==> src/rtl/imem_loader.sv <==
// ---------------------------------------------------------------------------
// imem_loader
//
// Serial boot loader for the instruction memory.
//
// A session begins with a one-cycle start pulse. It then receives:
//   1. an 8-bit header holding the word count N (0 means 256),
//   2. N instruction words of INSTR_W bits, MSB first, and
//   3. an INSTR_W-bit checksum, which must equal the XOR of all the words.
// Each assembled word is written to memory in a single WR cycle.
// The processor is held in reset (core_hold) until a session ends with a
// good checksum.
//
// Serial handshake:
//   A bit moves across the interface on a rising edge where both
//   sin_valid and sin_ready are 1. sin_ready depends only on the FSM state
//   and never on sin_valid. A bit offered while sin_ready is 0 is dropped.
//   The sender keeps offering the same bit until it has been accepted.
//
// Ports:
//   clk        in   clock, rising edge
//   reset      in   asynchronous, active-high reset
//   start      in   one-cycle pulse that begins a session (ignored while busy)
//   sin_valid  in   a serial bit is offered this cycle
//   sin_bit    in   serial data bit, MSB first
//   sin_ready  out  loader accepts a bit this cycle (HDR, DATA, CHK)
//   mem_we     out  instruction-memory write strobe (WR only)
//   mem_adr    out  write address (current word index)
//   mem_wd     out  write data (assembled word)
//   core_hold  out  holds the processor in reset while 1
//   busy       out  session in progress
//   done       out  last session completed with a good checksum
//   err        out  last session aborted (bad checksum or timeout)
//   dbg_state  out  current FSM state encoding, for observation
// ---------------------------------------------------------------------------
module imem_loader #(
  parameter int ADR_W   = 8,
  parameter int INSTR_W = 10,
  parameter int TIMEOUT = 1023
) (
  input  logic               clk,
  input  logic               reset,
  input  logic               start,
  input  logic               sin_valid,
  input  logic               sin_bit,
  output logic               sin_ready,
  output logic               mem_we,
  output logic [ADR_W-1:0]   mem_adr,
  output logic [INSTR_W-1:0] mem_wd,
  output logic               core_hold,
  output logic               busy,
  output logic               done,
  output logic               err,
  output logic [2:0]         dbg_state
);

  // The bit counter must reach the larger of the header width and the word width.
  localparam int BC_MAX = (INSTR_W > 8) ? INSTR_W : 8;
  localparam int BC_W   = $clog2(BC_MAX + 1);
  localparam int TM_W   = $clog2(TIMEOUT + 1);

  typedef enum logic [2:0] {
    S_IDLE = 3'd0,
    S_HDR  = 3'd1,
    S_DATA = 3'd2,
    S_WR   = 3'd3,
    S_CHK  = 3'd4,
    S_DONE = 3'd5,
    S_ERR  = 3'd6
  } state_t;

  state_t             state_q, state_d;
  logic [7:0]         cnt_q,   cnt_d;    // header word count N
  logic [INSTR_W-1:0] shift_q, shift_d;  // data / checksum shift register
  logic [BC_W-1:0]    bit_q,   bit_d;    // accepted bits in the current field
  logic [ADR_W-1:0]   idx_q,   idx_d;    // word index and write address
  logic [INSTR_W-1:0] xor_q,   xor_d;    // running XOR of the written words
  logic [TM_W-1:0]    tmo_q,   tmo_d;    // idle cycles since the last accepted bit

  logic               accept;
  logic [INSTR_W-1:0] shift_in;
  logic [TM_W-1:0]    tmo_inc;
  logic [7:0]         idx_lo;

  always_ff @(posedge clk or posedge reset) begin
    if (reset) begin
      state_q <= S_IDLE;
      cnt_q   <= '0;
      shift_q <= '0;
      bit_q   <= '0;
      idx_q   <= '0;
      xor_q   <= '0;
      tmo_q   <= '0;
    end else begin
      state_q <= state_d;
      cnt_q   <= cnt_d;
      shift_q <= shift_d;
      bit_q   <= bit_d;
      idx_q   <= idx_d;
      xor_q   <= xor_d;
      tmo_q   <= tmo_d;
    end
  end

  assign sin_ready = (state_q == S_HDR) || (state_q == S_DATA) || (state_q == S_CHK);
  assign accept    = sin_valid & sin_ready;
  assign shift_in  = {shift_q[INSTR_W-2:0], sin_bit};
  assign tmo_inc   = tmo_q + TM_W'(1);
  // The word count is modulo 256, so the index is compared on 8 bits only.
  assign idx_lo    = 8'(idx_q);

  always_comb begin
    state_d = state_q;
    cnt_d   = cnt_q;
    shift_d = shift_q;
    bit_d   = bit_q;
    idx_d   = idx_q;
    xor_d   = xor_q;
    tmo_d   = tmo_q;

    case (state_q)
      S_IDLE, S_DONE, S_ERR: begin
        if (start) begin
          state_d = S_HDR;
          cnt_d   = '0;
          shift_d = '0;
          bit_d   = '0;
          idx_d   = '0;
          xor_d   = '0;
          tmo_d   = '0;
        end
      end

      S_HDR: begin
        if (accept) begin
          cnt_d = {cnt_q[6:0], sin_bit};
          tmo_d = '0;
          if (bit_q == BC_W'(7)) begin
            bit_d   = '0;
            state_d = S_DATA;
          end else begin
            bit_d = bit_q + BC_W'(1);
          end
        end
      end

      S_DATA: begin
        if (accept) begin
          shift_d = shift_in;
          tmo_d   = '0;
          if (bit_q == BC_W'(INSTR_W - 1)) begin
            bit_d   = '0;
            state_d = S_WR;
          end else begin
            bit_d = bit_q + BC_W'(1);
          end
        end
      end

      S_WR: begin
        xor_d   = xor_q ^ shift_q;
        idx_d   = idx_q + ADR_W'(1);
        tmo_d   = '0;
        // A header of 0 wraps to 255 here, which gives 256 words.
        state_d = (idx_lo == (cnt_q - 8'd1)) ? S_CHK : S_DATA;
      end

      S_CHK: begin
        if (accept) begin
          shift_d = shift_in;
          tmo_d   = '0;
          if (bit_q == BC_W'(INSTR_W - 1)) begin
            bit_d   = '0;
            state_d = (shift_in == xor_q) ? S_DONE : S_ERR;
          end else begin
            bit_d = bit_q + BC_W'(1);
          end
        end
      end

      default: state_d = S_IDLE;
    endcase

    // Timeout applies to every bit-receiving state. sin_ready is 1 exactly in those states.
    if (sin_ready && !accept) begin
      tmo_d = tmo_inc;
      if (tmo_inc == TM_W'(TIMEOUT)) begin
        state_d = S_ERR;
      end
    end
  end

  assign mem_we    = (state_q == S_WR);
  assign mem_adr   = idx_q;
  assign mem_wd    = shift_q;
  assign busy      = sin_ready || (state_q == S_WR);
  assign core_hold = (state_q != S_DONE);
  assign done      = (state_q == S_DONE);
  assign err       = (state_q == S_ERR);
  assign dbg_state = state_q;

endmodule
==> config.mk <==
export PLATFORM = asap7
export DESIGN_NAME = imem_loader
export DESIGN_NICKNAME = d
export VERILOG_FILES = /design/src/rtl/imem_loader.sv
export SDC_FILE = /design/constraint.sdc
export NUM_CORES = 1
export LEC_CHECK = 0
export ABC_AREA = 1
export BUFFER_PORTS_ARGS = -buffer_cell BUFx2_ASAP7_75t_R
export CORE_MARGIN = 1
export CORE_UTILIZATION = 35
export CORNER = BC
export CTS_CLUSTER_SIZE = 14
export DETAILED_ROUTE_END_ITERATION = 10
export PLACE_DENSITY_LB_ADDON = 0.3
export SLEW_MARGIN = 25
export SYNTH_ARGS = -nofsm -noshare
export SYNTH_HDL_FRONTEND = slang
export SYNTH_SLANG_ARGS = --single-unit
export TNS_END_PERCENT = 5
==> constraint.sdc <==
# times in ps, capacitances in fF
create_clock -name clk -period 197 [get_ports clk]
set_input_delay 39.4 -clock clk [delete_from_list [all_inputs] [get_ports clk]]
set_output_delay 39.4 -clock clk [all_outputs]
set_load 1 [all_outputs]
==> results by group, run 1 <==
Finish
  – Synth-to-Final Area Change: 26.93%
  – Fin nets: 497
  – Layout Cell Area excl Fill: 63.92 um^2
  – Ant. Diodes: 0
  – Share of cells above drive strength 1: 36.59%
  – Final Util: 45.08%

Outcome
  – Status: complete, but fails checks
  – Failing checks: negative setup slack

Synthesis
  – Post-synth top area share: 39.90%
  – Prevailing post-synth register cell: DFFASRHQNx1
  – Post-Synthesis Cells: 348
  – Top cells by area, synth: DFFASRHQNx1, XNOR2x2, OAI22x1
  – Ys async rst share: 100.0%
  – Synth Warn #: 1
  – Synth top cells by count: INVx1, DFFASRHQNx1, NAND2x1
  – Sequential area share after synthesis: 39.90%
  – Syn avg cell area: 0.1447 um^2
  – Most common cell in the netlist: INVx1
  – Synth area leader: DFFASRHQNx1
  – Post-Syn Area: 50.36 um^2
  – Register bit total from synthesis: 53
  – Synth cell types: 35

Worst setup path
  – Critical Path Source Type: register
  – Kind of critical path: reg -> out
  – Worst Setup End Kind: output port
  – CP startpoint: dbg_state[0]
  – Crit path capture: sin_ready
  – R2R depth: 11
  – CP Max Fanout: 5
  – Reg2reg start: dbg_state[0]
  – WP data required: 158 ps
  – Flop2flop setup slack: -34 ps
  – Worst Path Arrival: 193 ps
  – RR Endpoint: dbg_state[0]

CTS
  – CTS Buffer Depth: 2
  – CTS tree: built
  – CTS HTree Levels: 2
  – Worst-path clk slew: 22 ps
  – Clock sink total: 53
  – Clock latency on the worst-skew pair: 45 ps
  – Root Driver: BUFx4
  – Num CTS Buffers: 5

Die
  – Full die area: 195.9 um^2
  – Starting density of the core: 35.52%
  – # rows: 44
  – Chip width: 14.00 um
  – Die height: 14.00 um
  – Core area: 141.8 um^2
  – Io pins: 32

Route
  – Antenna viol nets, final: 0
  – Routed WL per cell: 1.584 um
  – Wire length on M2: 363 um
  – # DRC: 0
  – DR WL M4: 49 um
  – M3 Routed Length: 487 um
  – WL final: 919 um
  – Initial drt markers: 48
  – Via density: 5.948
  – Via count: 3450
  – TritonRoute pass-1 iters: 3

Power and ir drop
  – Sw power: 0.9561 mW
  – Sw frac: 45.25%
  – Pwr dens: 33060 nW/um^2
  – Pint: 1.157 mW
  – Clock share of power: 10.2%
  – Comb power frac: 69.0%
  – Pleak: 34.78 nW
  – Final Power: 2.113 mW
  – Register share of total power: 20.8%
  – VDD IR max: 6.326 mV

Timing
  – Fin crit share: 118.2%
  – RSZ-0062 raised after global routing: true
  – Layout Skew: 3.421 ps
  – Final setup margin: -35.85 ps
  – Max Transition Viols Final: 0
  – Setup tns final: -721.4 ps
  – Final Setup Violations: 45
  – Slew HR: 74.51%
  – Pin slew with the least headroom to its limit: 81.58 ps
  – Tmin final: 232.8 ps
  – Max Freq: 4295 MHz
  – Fin. Hold Viols: 0
  – Hold_ws: 8.982 ps

Min path
  – HP Class: in -> reg

Global routing
  – First-pass GRT wire length: 1536 um
  – Pin count of the biggest net entering global routing: 54
  – Vias in the first global route: 3395
  – Total grt overflow: 0
  – GRT Resource Usage Total: 5.971%

Placement
  – DP HPWL: 728.9 um
  – Area of placed instances: 62.01 um^2
  – Final Wtd Congestion: 0.5284
  – Buffers added on ports: 31

Run
  – Max Cap Viol: 0
-- cells by family after synthesis --
group,after synthesis,synth area share [%]
AO/OA/AOI/OAI,86,20.64
XOR/XNOR,33,10.51
AND/OR/NAND/NOR,100,21.05
other,1,0.08686
flip-flops,53,39.90
buffers and inverters,75,7.817
-- worst max-delay path, cell delays in order (launching register included) --
cell         delay [ps]
DFFASRHQNx1          58
BUFx6f               23
NAND3x2              14
NAND2x2              10
NOR2x2               11
BUFx3                15
INVx2                 5
BUFx3                12
-- final cells by class --
type                       count  area (um^2)
clock buffer                   6       0.6853
clock inverter                 1      0.08748
fill                         750        77.86
inverter                      66        3.091
multi-input combinational    219        26.81
sequential                    53        20.09
tap                           88        2.566
tie                           53        2.318
timing repair buffer          94        8.267
-- how the worst min path moves through the flow --
stage / from / endpoint / slack [ps] / cells after the start
final: sin_bit / mem_wd[0] / 9 / 3
after global routing: sin_bit / mem_wd[0] / 8 / 3
after CTS: sin_bit / mem_wd[0] / 9 / 3
after detailed placement: mem_adr[7] / mem_adr[7] / 42 / 1
after global placement: mem_adr[7] / mem_adr[7] / 42 / 1
after floorplan: mem_wd[9] / mem_wd[9] / 40 / 1
-- cell usage in the layout (no fill, tap or decap), drive strengths merged --
master,synthesis,final
NOR2,28,28
OA22,1,1
NAND2,31,31
AND3,10,10
BUF,9,100
NOR3,7,7
AO221,1,1
OA21,7,7
OAI21,14,14
AND2,10,10
AO22,10,10
AOI21,14,14
INV,66,67
OA211,1,1
AO32,6,6
OAI22,20,20
XNOR2,19,19
OR4,4,4
TIEHI,1,53
AO21,12,12
DFFASRHQN,53,53
NAND3,9,9
XOR2,14,14
AND4,1,1
-- registers in the layout (all words and copies together) (netlist names) --
| name | flops |
|---|---|
| mem_adr | 8 |
| cnt_q | 8 |
| xor_q | 10 |
| dbg_state | 3 |
| bit_q | 4 |
| tmo_q | 10 |
| mem_wd | 10 |
-- stage by stage --
stage	std cells	worst slack, ps
finish	580	-35.85
global route	580	-42.42
CTS	579	-37.53
detailed placement	569	-11.38
global placement	569	-10.97
floorplan	400	-15.41
-- power by group through the flow --
stage          combinational, mW  sequential [mW]  clock [mW]
6_report                    1.46            0.439       0.216
5_1_grt                     1.53            0.445       0.230
3_3_place_gp                1.40            0.448           0
2_1_floorplan               1.05            0.458           0
3_5_place_dp                1.42            0.449           0
4_1_cts                     1.46            0.440       0.221
-- layer usage --
layer / up-vias / global-route usage (%) / part of all wire [%]
M7: - / 0 / 0
M6: 0 / 0 / 0
M5: 0 / 1.295 / 2.0
M4: 23 / 1.525 / 5.3
M3: 116 / 12.94 / 53
M2: 1945 / 13.10 / 39
M1: 1366 / - / -
-- timing repair --
action / in CTS / in global routing
resized for setup: 17 / 4
endpoints found under the setup margin: 49 / 59
pin swaps: 6 / 8
setup buffers: 3 / 1
hold buffers: 0 / 0
No activity file was read; power rests on OpenSTA's default activity.
==> run 2, diff against run 1 <==
- GPL_TIMING_DRIVEN: not set -> 0
- REMOVE_ABC_BUFFERS: not set -> 1
==> run 2 against run 1 <==
  * The flow still finishes with violations (negative setup slack)
  * Critical path depth unchanged
  * Cell count is 7.8% lower
  * Sequential power is 4% higher
  * Wire length decreased by 5.8%
  * Register-to-register slack improved by 9 ps
  * Critical endpoint is now busy
  * Setup slack improved by 10 ps
  * Sequential share of layout area rose by 1.7 points
==> results by group, run 2 (synthesis results as in run 1) <==
Global routing
  – Total grt overflow: 0
  – GRT Resource Usage Total: 5.707%
  – Pin count of the biggest net entering global routing: 24
  – First-pass GRT wire length: 1443 um
  – Vias in the first global route: 3067

Finish
  – Fin nets: 451
  – Commonest cells after routing, fill and taps aside: INVx1, DFFASRHQNx1, TIEHIx1
  – Ant. Diodes: 0
  – Non-filler cells, final: 535
  – Commonest non-fill, non-tap cell in the layout: INVx1
  – Synth-to-Final Area Change: 20.38%
  – Layout Cell Area excl Fill: 60.62 um^2
  – Share of cells above drive strength 1: 30.43%

Worst setup path
  – Worst Path Arrival: 183 ps
  – Critical Path Source Type: register
  – CP startpoint: dbg_state[2]
  – CP Max Fanout: 6
  – Kind of critical path: reg -> out
  – Reg2reg start: tmo_q[0]
  – WP data required: 158 ps
  – Worst Setup End Kind: output port

CTS
  – CTS HTree Levels: 2
  – Num CTS Buffers: 5
  – Root Driver: BUFx4
  – CTS Buffer Depth: 2
  – Clock latency on the worst-skew pair: 48 ps
  – Clock sink total: 53
  – Worst-path clk slew: 25 ps
  – CTS tree: built

Timing
  – Final Setup Violations: 36
  – Fin crit share: 113.1%
  – Fin. Hold Viols: 0
  – Tmin final: 222.9 ps
  – Layout Skew: 4.218 ps
  – RSZ-0062 raised after global routing: true
  – Max Freq: 4487 MHz
  – Slew HR: 69.93%
  – Hold_ws: 9.403 ps
  – Pin slew with the least headroom to its limit: 96.22 ps
  – Final setup margin: -25.87 ps
  – Max Transition Viols Final: 0

Route
  – Via density: 6.067
  – Via count: 3246
  – TritonRoute pass-1 iters: 3
  – Antenna viol nets, final: 0
  – Routed WL per cell: 1.619 um
  – Initial drt markers: 73
  – # DRC: 0
  – WL final: 866 um

Outcome
  – Failing checks: negative setup slack
  – Status: complete, but fails checks

Die
  – # rows: 44
  – Chip width: 14.00 um
  – Die height: 14.00 um
  – Core area: 141.8 um^2
  – Full die area: 195.9 um^2
  – Io pins: 32
  – Starting density of the core: 35.52%

Run
  – Max Cap Viol: 0

Power and ir drop
  – VDD IR max: 6.190 mV
  – Pint: 0.9983 mW
  – Sw power: 0.9403 mW
  – Pleak: 30.29 nW
  – Pwr dens: 31980 nW/um^2
  – Sw frac: 48.50%
  – Comb power frac: 65.0%
  – Clock share of power: 11.5%
  – Register share of total power: 23.5%

Min path
  – Hold_sp: sin_bit
  – HP Class: in -> reg

Placement
  – Final Wtd Congestion: 0.5300
  – Buffers added on ports: 31
  – DP HPWL: 654.9 um
  – Dpl cells: 512
  – Area of placed instances: 57.15 um^2
run 2: cell count changes in the layout (fill, tap and decap cells not counted), sizes merged:
cell and change:
BUF -47, CKINVDC +1, INV +1
run 2: timing repair:
action,CTS,global route
pin swaps,9,4
hold endpoints to repair,11,0
endpoints found under the setup margin,59,48
hold buffers,1,0
setup buffers,14,0
resized for setup,24,3
run 2: per-layer routing:
metal | wire (um) | global-route usage, %
M5 | 21 | 1.634
M7 | 0 | 0
M6 | 0 | 0
M4 | 52 | 1.931
M3 | 439 | 11.64
M2 | 353 | 12.59
run 2: area by class of cell:
| cell class | instances | area, um^2 |
|---|---|---|
| fill | 710 | 81.15 |
| multi-input combinational | 219 | 26.99 |
| sequential | 53 | 20.09 |
| timing repair buffer | 48 | 4.461 |
| inverter | 66 | 3.193 |
| tap | 88 | 2.566 |
| tie | 53 | 2.318 |
| clock buffer | 5 | 0.5103 |
| clock inverter | 3 | 0.4957 |
run 2: path summary, 6_finish.rpt:
path / end / slack (ps) / cells after the start
min reg2reg: mem_adr[7] / 42 / 1
max: busy / -26 / 7
max in group asynchronous: mem_adr[1] / 121 / 5
min in group asynchronous: mem_wd[2] / 11 / 3
max reg2reg: dbg_state[0] / -24 / 9
min: mem_wd[0] / 9 / 3
run 2: critical path, cell delays in order, from the launching register on:
cell and delay, ps:
DFFASRHQNx1 45, BUFx6f 18, INVx4 10, NAND3x2 10, NAND2x2 13, NOR2x2 12
NAND2x2 12, BUFx3 13
run 2: metrics by stage:
stage                     setup TNS (ps)  setup slack (ps)  utilization (%)  total power, mW
after floorplan                   -881.8            -76.42                -            1.471
after global placement             -1871            -106.3            39.89            1.596
after detailed placement           -1913            -107.0            40.31            1.611
after CTS                         -387.6            -27.10            42.73            1.951
after global routing              -641.7            -33.36            42.76            2.029
final                             -372.4            -25.87            42.76            1.939
run 2: power by group through the flow:
stage / sequential (mW) / combinational [mW] / clock [mW]
CTS: 0.457 / 1.26 / 0.229
global route: 0.461 / 1.33 / 0.241
floorplan: 0.467 / 1.00 / 0
detailed placement: 0.476 / 1.13 / 0
global placement: 0.476 / 1.12 / 0
finish: 0.455 / 1.26 / 0.223
==> run 3, diff against run 2 <==
- CORE_ASPECT_RATIO: not set -> 0.8
- SLEW_MARGIN: 25 -> not set
- clock period: 197 -> 230 ps (I/O delays scaled with it)
==> run 3 against run 2 <==
  * The flow still finishes with violations (negative setup slack)
  * Design area decreased by 1.1%
  * Sequential share of layout area up 0.36 points
  * Clock skew is 0.21 ps lower
  * Critical endpoint unchanged
  * Highest routed layer unchanged
==> results by group, run 3 (synthesis results as in run 1) <==
Power and ir drop
  – Sw frac: 48.62%
  – Pint: 0.8456 mW
  – Register share of total power: 23.6%
  – Pwr dens: 27440 nW/um^2
  – Sw power: 0.8000 mW
  – Comb power frac: 64.1%
  – Clock share of power: 12.3%
  – Pleak: 30.41 nW
  – VDD IR max: 5.664 mV
  – Final Power: 1.646 mW

Worst setup path
  – Worst Setup End Kind: output port
  – Worst Path Arrival: 185 ps
  – R2R depth: 9
  – CP Max Fanout: 5
  – WP data required: 184 ps
  – RR Endpoint: tmo_q[5]
  – Critical Path Source Type: register
  – Reg2reg start: dbg_state[2]
  – Kind of critical path: reg -> out
  – Flop2flop setup slack: 4 ps

Timing
  – Fin. Hold Viols: 0
  – Tmin final: 230.9 ps
  – Final setup margin: -0.8656 ps
  – Layout Skew: 4.012 ps
  – RSZ-0062 raised after global routing: true
  – Max Freq: 4332 MHz
  – Final Setup Violations: 2
  – Pin slew with the least headroom to its limit: 127.2 ps
  – Fin crit share: 100.4%
  – Max Transition Viols Final: 0
  – Slew HR: 60.24%

Min path
  – Hold path depth: 3
  – HP Class: in -> reg
  – Hold_sp: sin_bit
  – WHS Endpoint: mem_wd[0]

CTS
  – Root Driver: BUFx4
  – CTS Buffer Depth: 2
  – Num CTS Buffers: 5
  – Clock sink total: 53
  – Worst-path clk slew: 24 ps
  – Clock latency on the worst-skew pair: 46 ps
  – CTS HTree Levels: 2
  – CTS tree: built

Global routing
  – Vias in the first global route: 3011
  – Total grt overflow: 0
  – GRT Resource Usage Total: 5.481%
  – First-pass GRT wire length: 1434 um
  – Pin count of the biggest net entering global routing: 20

Placement
  – Final Wtd Congestion: 0.5392
  – Dpl cells: 502
  – Area of placed instances: 56.79 um^2
  – DP HPWL: 646.2 um
  – Dpl ws: -76.46 ps
  – Buffers added on ports: 31

Die
  – Io pins: 32
  – Chip width: 15.41 um
  – Starting density of the core: 35.86%
  – # rows: 39
  – Die height: 12.73 um
  – Core area: 140.4 um^2
  – Full die area: 196.1 um^2

Finish
  – Share of cells above drive strength 1: 29.69%
  – Non-filler cells, final: 526
  – Commonest cells after routing, fill and taps aside: INVx1, DFFASRHQNx1, TIEHIx1
  – Synth-to-Final Area Change: 19.08%
  – Layout Cell Area excl Fill: 59.97 um^2
  – Final Util: 42.70%
  – Fin nets: 452
  – Commonest non-fill, non-tap cell in the layout: INVx1
  – Ant. Diodes: 0

Route
  – Via density: 6.234
  – Routed WL per cell: 1.654 um
  – Initial drt markers: 28
  – TritonRoute pass-1 iters: 4
  – # DRC: 0
  – WL final: 870 um
  – Via count: 3279
  – Antenna viol nets, final: 0

Outcome
  – Status: complete, but fails checks
  – Failing checks: negative setup slack

Run
  – Max Cap Viol: 0
==> run 3: cell types whose count changed in the layout (fill, tap and decap cells not counted), sizes merged <==
| cell | change |
|---|---|
| BUF | +2 |
| CKINVDC | -1 |
==> run 3: critical path, stage by stage, from the launching register on <==
cell and delay, ps:
DFFASRHQNx1 47, BUFx3 22, INVx4 10, NAND3x2 11, NAND2x2 14, NOR2x2 13
NAND2x2 10, BUFx3 13
==> run 3: layer usage <==
metal,global-route usage [%],routed length (um),vias to the layer above
M3,10.36,412,94
M1,-,-,1277
M4,1.916,52,20
M2,13.61,391,1888
M5,0.9430,13,0
M7,0,0,-
M6,0,0,0
==> run 3: power by group through the flow <==
stage | clock [mW] | sequential [mW] | combinational, mW
finish | 0.202 | 0.389 | 1.05
floorplan | 0 | 0.400 | 0.860
global route | 0.215 | 0.394 | 1.11
CTS | 0.206 | 0.388 | 1.04
global placement | 0 | 0.407 | 0.961
detailed placement | 0 | 0.407 | 0.972
==> run 3: final cells by class <==
type / instances / area, um^2
clock inverter: 2 / 0.2041
clock buffer: 6 / 0.6853
timing repair buffer: 49 / 4.330
multi-input combinational: 219 / 26.84
tap: 78 / 2.274
fill: 716 / 80.48
inverter: 66 / 3.222
sequential: 53 / 20.09
tie: 53 / 2.318
==> run 3: per-stage QoR <==
step | hold WS [ps] | setup TNS, ps
2_1_floorplan | 40.15 | -278.7
3_3_place_gp | 42.00 | -661.9
3_5_place_dp | 42.72 | -729.9
4_1_cts | 14.48 | -3.253
5_1_grt | 14.87 | -34.51
6_report | 15.78 | -1.433
==> run 3: how the worst max path moves through the flow <==
stage / from / to / slack, ps / cells past startpoint
4_1_cts: dbg_state[2] / busy / -3 / 7
6_report: dbg_state[2] / busy / -0.9 / 7
3_3_place_gp: dbg_state[0] / tmo_q[5] / -74 / 8
2_1_floorplan: dbg_state[0] / tmo_q[5] / -43 / 8
5_1_grt: dbg_state[2] / busy / -8 / 7
3_5_place_dp: dbg_state[0] / tmo_q[5] / -76 / 8
==> run 3: timing repair <==
item,4_1_cts,5_1_grt
setup buffers,10,6
gates cloned,0,0
pin swaps,4,5
endpoints found under the hold margin,0,0
gates resized for setup,20,5
endpoints found under the setup margin,25,8
hold buffers,0,0
